`src/rtl/clk_gen.sv`:
```
// clk_gen: programmable 50%-duty clock divider with rise/fall tick strobes and a period counter.
// Optional CLK_GATE_EN adds a hold input that parks clk_out low between periods.
module clk_gen #(
  parameter int unsigned DIV_WIDTH   = 8,
  parameter int unsigned DEFAULT_DIV = 4,
  parameter int unsigned PCNT_WIDTH  = 16
) (
  input  logic                  clk,
  input  logic                  rst,
  input  logic                  en,
  input  logic                  load,
  input  logic [DIV_WIDTH-1:0]  div,
`ifdef CLK_GATE_EN
  input  logic                  hold,
`endif
  output logic                  clk_out,
  output logic                  rise_tick,
  output logic                  fall_tick,
  output logic                  cfg_pending,
  output logic [PCNT_WIDTH-1:0] periods
);

  logic [DIV_WIDTH-1:0]  r_cnt;
  logic [DIV_WIDTH-1:0]  r_div_q;
  logic [DIV_WIDTH-1:0]  r_div_pend;
  logic                  r_pend;
  logic                  r_clk_out;
  logic                  r_rise;
  logic                  r_fall;
  logic [PCNT_WIDTH-1:0] r_periods;

  logic w_wrap;
  logic w_freeze;

  assign w_wrap = (r_cnt == r_div_q);

`ifdef CLK_GATE_EN
  // The high phase always runs to completion; hold only parks the low phase.
  assign w_freeze = hold & ~r_clk_out;
`else
  assign w_freeze = 1'b0;
`endif

  always_ff @(posedge clk) begin
    if (!rst) begin
      r_cnt      <= '0;
      r_div_q    <= DIV_WIDTH'(DEFAULT_DIV);
      r_div_pend <= '0;
      r_pend     <= 1'b0;
      r_clk_out  <= 1'b0;
      r_rise     <= 1'b0;
      r_fall     <= 1'b0;
      r_periods  <= '0;
    end else begin
      r_rise <= 1'b0;
      r_fall <= 1'b0;
      if (en) begin
        if (w_freeze) begin
          // Restart the low phase so release yields a full div_q+1 low half-period.
          r_cnt <= '0;
        end else if (w_wrap) begin
          r_cnt     <= '0;
          r_clk_out <= ~r_clk_out;
          if (!r_clk_out) begin
            r_rise    <= 1'b1;
            r_periods <= r_periods + 1'b1;
            if (r_pend) begin
              r_div_q <= r_div_pend;
              r_pend  <= 1'b0;
            end
          end else begin
            r_fall <= 1'b1;
          end
        end else begin
          r_cnt <= r_cnt + 1'b1;
        end
        // A load coinciding with a rise becomes pending for the following period.
        if (load) begin
          r_div_pend <= div;
          r_pend     <= 1'b1;
        end
      end else if (load) begin
        r_div_q <= div;
        r_cnt   <= '0;
      end
    end
  end

  assign clk_out     = r_clk_out;
  assign rise_tick   = r_rise;
  assign fall_tick   = r_fall;
  assign cfg_pending = r_pend;
  assign periods     = r_periods;

endmodule

```
`config.mk`:
```
export PLATFORM = asap7
export DESIGN_NAME = clk_gen
export DESIGN_NICKNAME = d
export VERILOG_FILES = /design/src/rtl/clk_gen.sv
export SDC_FILE = /design/constraint.sdc
export NUM_CORES = 1
export LEC_CHECK = 0
export ABC_AREA = 1
export BUFFER_PORTS_ARGS = -buffer_cell BUFx2_ASAP7_75t_R
export CORE_MARGIN = 2
export CORE_UTILIZATION = 45
export CORNER = BC
export DETAILED_ROUTE_END_ITERATION = 7
export PLACE_DENSITY = 0.68
export SYNTH_ARGS = -nofsm -noshare
export SYNTH_HDL_FRONTEND = slang
export SYNTH_SLANG_ARGS = --single-unit
```
`constraint.sdc`:
```
# times in ps, capacitances in fF
create_clock -name clk -period 200 [get_ports clk]
set_input_delay 10 -clock clk [delete_from_list [all_inputs] [get_ports clk]]
set_output_delay 10 -clock clk [all_outputs]
set_load 5 [all_outputs]
```
==> flow_metrics.env, run 1 <==
export IMPL_worstHoldPathCells=4
export IMPL_reg2regPathDepth=8
export IMPL_critPathBufInv=1
export IMPL_cts_tree="done"
export IMPL_coreArea_sq_um=85.76
export IMPL_dr_pass1_iters=3
export IMPL_worst_ep_arrival_time_ps=223
export IMPL_wl_m2_um=273
export IMPL_holdCritStartpoint="en"
export IMPL_wl_m3_um=320
export IMPL_yosysUniqueCellTypes=27
export IMPL_outcome="completed"
export IMPL_setup_tns_final_ps=0
export IMPL_peakVddDrop_mv=4.896
export IMPL_fillers=477
export IMPL_multiInputGateArea_sq_um=24.41
export IMPL_h_tree_depth=2
export IMPL_insertion_delay_ps=42
export IMPL_setup_viol=0
export IMPL_critPathTopFamily="simple AND/OR/NAND/NOR gates"
export IMPL_grt_max_degree=25
export IMPL_fin_area_sq_um=46.83
export IMPL_grt_pass1_wl_um=1125
export IMPL_power_uw=745.2
export IMPL_synth_top_cell_area_share_pct=32.00
export IMPL_ff_latch_area_sq_um=12.83
export IMPL_critPathMaxStageDelay_ps=55
export IMPL_synth_area_sq_um=40.10
export IMPL_start_util_pct=46.75
export IMPL_pin_count=32
export IMPL_crit_fanout=18
export IMPL_tightestPinTransition_ps=112.4
export IMPL_required_ps=230
export IMPL_crit_chain="XOR2x2 > NOR2x1 > NAND2x2 > NOR2x2 > NAND3x2 > BUFx6f > NAND2x1 > AOI21x1"
export IMPL_wl_m4_um=51
export IMPL_port_buffers=31
export IMPL_fin_crit_ps=193.2
export IMPL_place_gp_congestion=0.5264
export IMPL_synth_area_top_cells="DFFHQNx1 (32%), NAND2x1 (12%), AOI21x1 (8.1%)"
export IMPL_avgSynthCellArea_sq_um=0.1285
export IMPL_clk_pin_slew_ps=30
export IMPL_yosys_warnings=1
export IMPL_rsz0062_at_grt="false"
export IMPL_drive_gt1_share_pct=37.13
export IMPL_area_delta_synth_final_pct=16.80
export IMPL_routed_top_layer="M5"
export IMPL_drc=0
export IMPL_power_density_mw_per_mm2=15910
export IMPL_wl_um=668
export IMPL_die_area_sq_um=180.6
export IMPL_clock_path_buffers=2
export IMPL_die_h_um=13.44
export IMPL_syn_nets=324
export IMPL_rows=34
export IMPL_hold_viol_final=0
export IMPL_clkSinkCount=44
export IMPL_fin_nets=381
export IMPL_rr_endpoint="periods[3]$_SDFFE_PN0P_"
export IMPL_worst_r2r_startpoint="r_cnt[0]$_SDFFE_PN0P_"
export IMPL_fin_crit_sh_pct=96.60
export IMPL_die_w_um=13.44
export IMPL_slew_headroom_pct=64.88
export IMPL_drtIter0Drc=39
export IMPL_hold_path_class="primary input to register"
export IMPL_critPathSlowestCell="DFFHQNx1"
export IMPL_placed_area_sq_um=44.06
export IMPL_synth_area_leader_cell="DFFHQNx1"
export IMPL_fin_skew_ps=4.405
export IMPL_fmax_mhz=5176
export IMPL_synthCells=312
export IMPL_grt_use_total_pct=4.682
export IMPL_cts_root_buffer="BUFx2"
export IMPL_maxCapViolations=0
export IMPL_diodes=0
export IMPL_ant_nets=0
export IMPL_cp_start_kind="register"
export IMPL_ff2ff_setup_slack_ps=7
export IMPL_viasPerCell=5.778
export IMPL_seq_area_frac_synth_pct=32.00
export IMPL_ys_ff_latch=44
export IMPL_numCtsBuffers=5
export IMPL_critical_path_class="register to register"
export IMPL_finalMaxSlewViolations=0
export IMPL_global_route_overflow_total=0
export IMPL_grt_pass1_vias=2525
export IMPL_leakagePower_uw=0.02958
export IMPL_holdPathEnd="r_cnt[3]$_SDFFE_PN0P_"
export IMPL_crit_path_end_kind="register"
export IMPL_dp_hpwl_um=489.8
export IMPL_num_vias=2525
export IMPL_wl_per_cell_um=1.529
[cell usage after synthesis]
cell type	number
NAND2x2	4
BUFx12f	1
DFFHQNx1	44
XNOR2x1	2
BUFx3	1
NAND2x1	57
AOI21x1	28
NOR3x2	1
AND2x2	7
NOR3x1	1
OAI21x1	9
AO21x1	17
NAND3x2	1
NOR2x1	37
AOI22x1	1
XOR2x2	17
OA211x2	8
NOR2x2	8
INVx1	30
INVx2	4
BUFx2	7
XNOR2x2	6
OA21x2	10
NAND3x1	3
BUFx6f	4
XOR2x1	2
AND3x1	2
[routing by layer]
metal  GRT usage, %  vias to the layer above
M1                -                     1082
M2            9.765                     1337
M3            9.484                       80
M4            1.953                       26
M5            1.528                        0
M6                0                        0
M7                0                        -
[cells by family (layout without fill, tap and decap cells)]
| group | Yosys count | after routing | share of synthesized area, % |
|---|---|---|---|
| AND/OR/NAND/NOR | 121 | 121 | 29.89 |
| AO/OA/AOI/OAI | 73 | 73 | 19.71 |
| buffers and inverters | 47 | 104 | 7.455 |
| flip-flops | 44 | 44 | 32.00 |
| XOR/XNOR | 27 | 27 | 10.95 |
[final cells by class]
cell class	instances	share of cell area [%]
clock buffers	7	2.210
inverters	34	3.300
multi-input cells	221	52.12
flip-flops and latches	44	27.40
well taps	68	4.234
repair buffers	63	10.74
[stage by stage]
step                setup WS, ps  std cells  util, %  hold WS (ps)
finish                     6.804        437    54.61         7.380
global route              0.9795        437    54.61         7.461
CTS                        4.845        435    54.11         6.626
detailed placement         4.516        410    51.38         33.70
global placement           7.601        410    51.38         33.62
floorplan                  12.33        312        -         21.08
[registers in the layout (all words and copies together) (netlist names)]
signal and count:
r_div_pend 8, r_div_q 8, cfg_pending 1, r_cnt 8, periods 16, fall_tick 1
rise_tick 1, clk_out 1
[repair_timing]
action                                 4_1_cts  5_1_grt
gates resized for setup                      0        1
endpoints found under the hold margin       17        0
setup endpoints to repair                    0        6
setup buffers                                0        2
hold buffers                                18        0
[placed cells by master, fill, tap and decap left out, types with 8 or more instances in the layout]
cell      synthesis  routed
OAI21x1           9       9
AOI21x1          28      28
OA21x2           10      10
NOR2x2            8       8
BUFx3             1      10
NAND2x1          57      57
DFFHQNx1         44      44
XOR2x2           17      17
INVx1            30      30
NOR2x1           37      37
BUFx2             7      54
AO21x1           17      17
OA211x2           8       8
[worst max path at each step]
stage,start,to,slack [ps],cells after the start
after global routing,r_cnt[0]$_SDFFE_PN0P_,periods[15]$_SDFFE_PN0P_,1,8
after detailed placement,r_cnt[0]$_SDFFE_PN0P_,periods[8]$_SDFFE_PN0P_,5,7
after CTS,periods[3]$_SDFFE_PN0P_,periods[15]$_SDFFE_PN0P_,5,7
after floorplan,periods[0]$_SDFFE_PN0P_,periods[8]$_SDFFE_PN0P_,12,7
final,r_cnt[0]$_SDFFE_PN0P_,periods[3]$_SDFFE_PN0P_,7,8
after global placement,r_cnt[0]$_SDFFE_PN0P_,periods[11]$_SDFFE_PN0P_,8,7
[power by group]
| group | total [uW] | leakage (uW) | internal, uW | switching [uW] |
|---|---|---|---|---|
| registers | 355 | 0.00719 | 344 | 11.3 |
| logic | 144 | 0.0215 | 63.1 | 80.5 |
| clock network | 246 | 0.000902 | 135 | 112 |
| total | 745 | 0.0296 | 542 | 204 |
[worst min-delay path, cell delays in order]
cell and delay, ps:
BUFx2 18, NOR2x2 16, AOI22x1 10, NOR2x1 6
Power figures use the tool's default switching activity.
==> run 2, diff against run 1 <==
Settings changed: ABC_AREA 1 to unset, CTS_BUF_LIST set to BUFx8_ASAP7_75t_R BUFx16f_ASAP7_75t_R, PLACE_DENSITY 0.68 to 0.69.
==> run 2 against run 1 <==
- setup slack worse by 4.0 ps
- design area down 9.1%
- worst hold slack got worse by 6.2 ps
- core utilization rose by 1.7 points
- largest power group unchanged
- highest routed layer unchanged
==> flow_metrics.env, run 2 <==
export IMPL_cts_tree="done"
export IMPL_viasPerCell=6.287
export IMPL_crit_chain="BUFx6f > XNOR2x2 > AND4x1 > AND3x1 > AND5x1 > OA21x2"
export IMPL_largest_reg_flops=16
export IMPL_tightestPinTransition_ps=52.96
export IMPL_port_buffers=31
export IMPL_reg2regPathDepth=6
export IMPL_synth_area_top_cells="DFFHQNx1 (37%), OA211x2 (6.0%), NAND2x1 (5.0%)"
export IMPL_clk_pin_slew_ps=15
export IMPL_clkSinkCount=44
export IMPL_required_ps=231
export IMPL_power_density_mw_per_mm2=17160
export IMPL_wl_m2_um=275
export IMPL_use_m4_pct=1.401
export IMPL_synth_most_common_cell="DFFHQNx1"
export IMPL_holdCritStartpoint="rst"
export IMPL_dp_hpwl_um=485.9
export IMPL_hold_viol_final=0
export IMPL_drtIter0Drc=48
export IMPL_slew_headroom_pct=83.45
export IMPL_h_tree_depth=2
export IMPL_synth_area_sq_um=34.89
export IMPL_top_usage_layer="M2"
export IMPL_worst_r2r_startpoint="r_div_q[4]$_SDFFE_PN0P_"
export IMPL_place_gp_congestion=0.5625
export IMPL_wl_m3_um=296
export IMPL_leakagePower_uw=0.02947
export IMPL_finalMaxSlewViolations=0
export IMPL_wl_um=632
export IMPL_fin_crit_sh_pct=98.61
export IMPL_hold_path_class="primary input to register"
export IMPL_synth_async_reset_ratio_pct=0
export IMPL_holdPathEnd="periods[6]$_SDFFE_PN0P_"
export IMPL_fin_crit_ps=197.2
export IMPL_power_uw=730.7
export IMPL_drc=0
export IMPL_fmax_mhz=5071
export IMPL_synth_top_cell_area_share_pct=36.77
export IMPL_ant_nets=0
export IMPL_critical_path_class="register to register"
export IMPL_grtUsagem3_pct=9.108
export IMPL_dr_pass1_iters=2
export IMPL_rows=32
export IMPL_clock_path_buffers=2
export IMPL_coreArea_sq_um=75.58
export IMPL_netlist_top_cells_count="DFFHQNx1 (44), INVx1 (33), NAND2x1 (20)"
export IMPL_peakVddDrop_mv=5.031
export IMPL_rsz0062_at_grt="true"
export IMPL_insertion_delay_ps=38
export IMPL_fillers=411
export IMPL_critPathBufInv=1
export IMPL_maxCapViolations=0
export IMPL_ff2ff_setup_slack_ps=3
export IMPL_drive_gt1_share_pct=47.75
export IMPL_critPathMaxStageDelay_ps=44
export IMPL_die_h_um=12.81
export IMPL_m2_usage_pct=10.68
export IMPL_ys_ff_latch=44
export IMPL_rr_endpoint="periods[11]$_SDFFE_PN0P_"
export IMPL_start_util_pct=46.16
export IMPL_grt_pass1_vias=2318
export IMPL_dominantRegCellSynth="DFFHQNx1"
export IMPL_grt_pass1_wl_um=1026
export IMPL_final_common_cell="DFFHQNx1"
export IMPL_numCtsBuffers=5
export IMPL_preCtsSetupSlack_ps=-4.312
export IMPL_multiInputGateArea_sq_um=19.26
export IMPL_setup_viol=0
export IMPL_fin_nets=344
export IMPL_wl_per_cell_um=1.592
export IMPL_pin_count=32
export IMPL_whs_ps=1.174
export IMPL_ff_latch_area_sq_um=12.87
export IMPL_synthCells=267
export IMPL_area_delta_synth_final_pct=22.06
export IMPL_avgSynthCellArea_sq_um=0.1307
export IMPL_cts_root_buffer="BUFx8"
export IMPL_wl_m4_um=38
export IMPL_worst_ep_arrival_time_ps=228
export IMPL_layout_common_cells="DFFHQNx1 (41), BUFx2 (40), INVx1 (33), BUFx3 (28), NAND2x1 (20)"
export IMPL_syn_nets=279
export IMPL_critPathSlowestCell="DFFHQNx1"
export IMPL_fin_skew_ps=2.964
export IMPL_num_vias=2496
export IMPL_yosys_warnings=1
export IMPL_diodes=0
export IMPL_grt_max_degree=23
export IMPL_worst_slack_ps=2.785
export IMPL_crit_fanout=6
export IMPL_outcome="completed"
export IMPL_synth_area_leader_cell="DFFHQNx1"
export IMPL_critPathTopFamily="simple AND/OR/NAND/NOR gates"
export IMPL_crit_path_end_kind="register"
export IMPL_worstHoldPathCells=2
export IMPL_die_area_sq_um=164.0
export IMPL_final_core_util_pct=56.35
export IMPL_grt_use_total_pct=4.718
export IMPL_die_w_um=12.81
export IMPL_cp_start_kind="register"
export IMPL_seq_area_frac_synth_pct=36.77
export IMPL_yosysUniqueCellTypes=32
export IMPL_global_route_overflow_total=0
## run 2: layer usage
metal / part of all wire, % / vias up
M2: 44 / 1332
M6: 0 / 0
M3: 47 / 90
M1: - / 1046
M4: 6.0 / 28
M7: 0 / -
M5: 3.3 / 0
## run 2: cell families after synthesis
logic type / after synthesis / synth area share, %
buffers and inverters: 47 / 8.023
AND/OR/NAND/NOR: 97 / 26.37
XOR/XNOR: 18 / 8.358
flip-flops: 44 / 36.77
AO/OA/AOI/OAI: 61 / 20.48
## run 2: report_power, final
part,internal [uW],switching [uW]
Combinational,59.0,50.5
Clock,142,124
Sequential,345,9.75
Total,546,185
## run 2: how the worst max path moves through the flow
stage                                 start                       end  slack, ps  cells past startpoint
CTS                   r_cnt[4]$_SDFFE_PN0P_   periods[5]$_SDFFE_PN0P_          1                      6
global placement      r_cnt[4]$_SDFFE_PN0P_   periods[3]$_SDFFE_PN0P_         -3                      6
detailed placement    r_cnt[4]$_SDFFE_PN0P_   periods[3]$_SDFFE_PN0P_         -4                      6
floorplan             r_cnt[5]$_SDFFE_PN0P_   periods[5]$_SDFFE_PN0P_        -12                      7
global route          r_cnt[6]$_SDFFE_PN0P_   periods[6]$_SDFFE_PN0P_         -1                      6
finish              r_div_q[4]$_SDFFE_PN0P_  periods[11]$_SDFFE_PN0P_          3                      6
## run 2: per-stage QoR
step	setup TNS, ps	std cells	instance area, sq um
after global routing	-5.242	397	42.59
after detailed placement	-23.30	378	40.49
final	0	397	42.59
after global placement	-12.73	378	40.49
after floorplan	-78.72	267	34.93
after CTS	0	395	42.37
## run 2: cell type report
| class | instances | area share (%) |
|---|---|---|
| multi-input cells | 176 | 45.22 |
| clock buffers | 6 | 2.465 |
| well taps | 64 | 4.382 |
| flip-flops and latches | 44 | 30.23 |
| repair buffers | 72 | 13.90 |
| inverters | 33 | 3.389 |
| clock inverters | 2 | 0.4108 |
## run 2: repair_timing
action / 4_1_cts / 5_1_grt
setup buffers: 0 / 1
resized for setup: 0 / 3
endpoints found under the hold margin: 10 / 0
endpoints found under the setup margin: 0 / 8
hold buffers: 9 / 0
==> run 3, diff against run 2 <==
Settings changed: PLACE_DENSITY 0.69 to 0.71.
Clock period 200 ps to 170 ps, I/O delays scaled along.
==> run 3 against run 2 <==
- the flow now finishes with violations (negative setup slack)
- sequential power rose by 17%
- core utilization rose by 4.8 points
- sequential share of layout area is 2.4 points lower
- design area rose by 8.5%
- critical path type unchanged
==> flow_metrics.env, run 3 (synthesis results as in run 2) <==
export IMPL_outcome="finished with violations"
export IMPL_violations="negative setup slack"
export IMPL_power_uw=836.0
export IMPL_clk_pin_slew_ps=13
export IMPL_placed_area_sq_um=42.15
export IMPL_fin_area_sq_um=46.19
export IMPL_clockPowerShare_pct=32.0
export IMPL_rows=32
export IMPL_wl_per_cell_um=1.637
export IMPL_dp_hpwl_um=479.2
export IMPL_cp_start_kind="register"
export IMPL_h_tree_depth=2
export IMPL_drc=0
export IMPL_largest_reg_flops=16
export IMPL_place_gp_congestion=0.5532
export IMPL_die_h_um=12.81
export IMPL_global_route_overflow_total=0
export IMPL_port_buffers=31
export IMPL_diodes=0
export IMPL_crit_path_end_kind="register"
export IMPL_num_vias=2679
export IMPL_layout_common_cells="BUFx3 (51), DFFHQNx1 (42), BUFx2 (40), INVx1 (33)"
export IMPL_ant_nets=0
export IMPL_cts_tree="done"
export IMPL_crit_fanout=8
export IMPL_final_common_cell="BUFx3"
export IMPL_dr_pass1_iters=2
export IMPL_cts_root_buffer="BUFx8"
export IMPL_clkSinkCount=44
export IMPL_finalMaxSlewViolations=0
export IMPL_fillers=385
export IMPL_fin_skew_ps=1.981
export IMPL_required_ps=201
export IMPL_switchingPower_uw=212.0
export IMPL_slew_headroom_pct=83.01
export IMPL_fmax_mhz=5228
export IMPL_grt_max_degree=39
export IMPL_power_density_mw_per_mm2=18100
export IMPL_seqPwrFrac_pct=49.7
export IMPL_rsz0062_at_grt="true"
export IMPL_p_sw_share_pct=25.36
export IMPL_grt_use_total_pct=5.118
export IMPL_peakVddDrop_mv=7.445
export IMPL_grt_pass1_wl_um=1126
export IMPL_worst_ep_arrival_time_ps=222
export IMPL_fin_crit_sh_pct=112.5
export IMPL_viasPerCell=6.348
export IMPL_tightestPinTransition_ps=54.36
export IMPL_die_area_sq_um=164.0
export IMPL_drtIter0Drc=62
export IMPL_hold_path_class="primary input to register"
export IMPL_wl_um=691
export IMPL_leakagePower_uw=0.03372
export IMPL_numCtsBuffers=5
export IMPL_setup_viol=35
export IMPL_start_util_pct=46.16
export IMPL_coreArea_sq_um=75.58
export IMPL_die_w_um=12.81
export IMPL_drive_gt1_share_pct=55.59
export IMPL_insertion_delay_ps=37
export IMPL_area_delta_synth_final_pct=32.39
export IMPL_pin_count=32
export IMPL_internal_power_uw=623.9
export IMPL_worst_slack_ps=-21.27
export IMPL_critical_path_class="register to register"
export IMPL_pwr_share_comb_pct=18.3
export IMPL_clock_path_buffers=2
export IMPL_fin_crit_ps=191.3
export IMPL_maxCapViolations=0
export IMPL_hold_viol_final=0
export IMPL_grt_pass1_vias=2472
export IMPL_fin_nets=371
==> run 3: final cells by class <==
type	instances	area, sq um	area share, %
sequential	44	12.86	27.84
tap	64	1.866	4.040
clock buffer	5	0.8748	1.894
clock inverter	1	0.07290	0.1578
inverter	33	1.443	3.125
timing repair buffer	97	8.252	17.87
multi-input combinational	178	20.82	45.08
==> run 3: what timing repair did <==
| action | CTS | global route |
|---|---|---|
| pin swaps | 28 | 13 |
| setup buffers | 4 | 4 |
| endpoints found under the setup margin | 34 | 35 |
| endpoints found under the hold margin | 10 | 0 |
| hold buffers | 9 | 0 |
| cloned | 3 | 0 |
| resized for setup | 12 | 8 |
==> run 3: routing by layer <==
layer / vias to the layer above / part of all wire (%) / GRT usage (%) / wire length [um]
M1: 1105 / - / - / -
M2: 1409 / 42 / 11.52 / 288
M3: 137 / 49 / 10.37 / 336
M4: 28 / 7.1 / 1.353 / 49
M5: 0 / 2.5 / 1.461 / 17
M6: 0 / 0 / 0 / 0
M7: - / 0 / 0 / 0
==> run 3: power by group through the flow <==
stage | sequential [uW] | clock (uW) | combinational, uW
finish | 416 | 267 | 153
global route | 416 | 281 | 159
CTS | 416 | 270 | 148
detailed placement | 428 | 0 | 130
global placement | 428 | 0 | 130
floorplan | 429 | 0 | 98.5
==> run 3: final timing paths <==
| check | startpoint | to | slack, ps | cells after the start |
|---|---|---|---|---|
| setup / recovery | r_cnt[2]$_SDFFE_PN0P_ | periods[7]$_SDFFE_PN0P_ | -21 | 6 |
| hold / removal | div[0] | r_div_pend[0]$_SDFFE_PN0P_ | 4 | 3 |
| setup reg to reg | r_cnt[2]$_SDFFE_PN0P_ | periods[7]$_SDFFE_PN0P_ | -21 | 6 |
| hold reg to reg | periods[7]$_SDFFE_PN0P_ | periods[7]$_SDFFE_PN0P_ | 40 | 1 |
==> run 3: critical path, cell delays in order, from the launching register on <==
cell and delay, ps:
DFFHQNx1 47, XOR2x2 23, OR4x1 27, OR4x2 35
BUFx6f 17, OR3x1 23, AOI21x1 9
==> run 3: metrics by stage <==
step                cells  util (%)  worst slack (ps)  hold WS (ps)  TNS [ps]
global placement      396     55.77            -28.53         32.16    -608.3
floorplan             267         -            -41.95         13.70    -647.2
detailed placement    396     55.77            -29.24         32.19    -645.0
finish                422     61.11            -21.27         3.927    -485.6
CTS                   418     59.92            -22.05         3.947    -467.1
global route          422     61.11            -25.89         3.815    -620.2
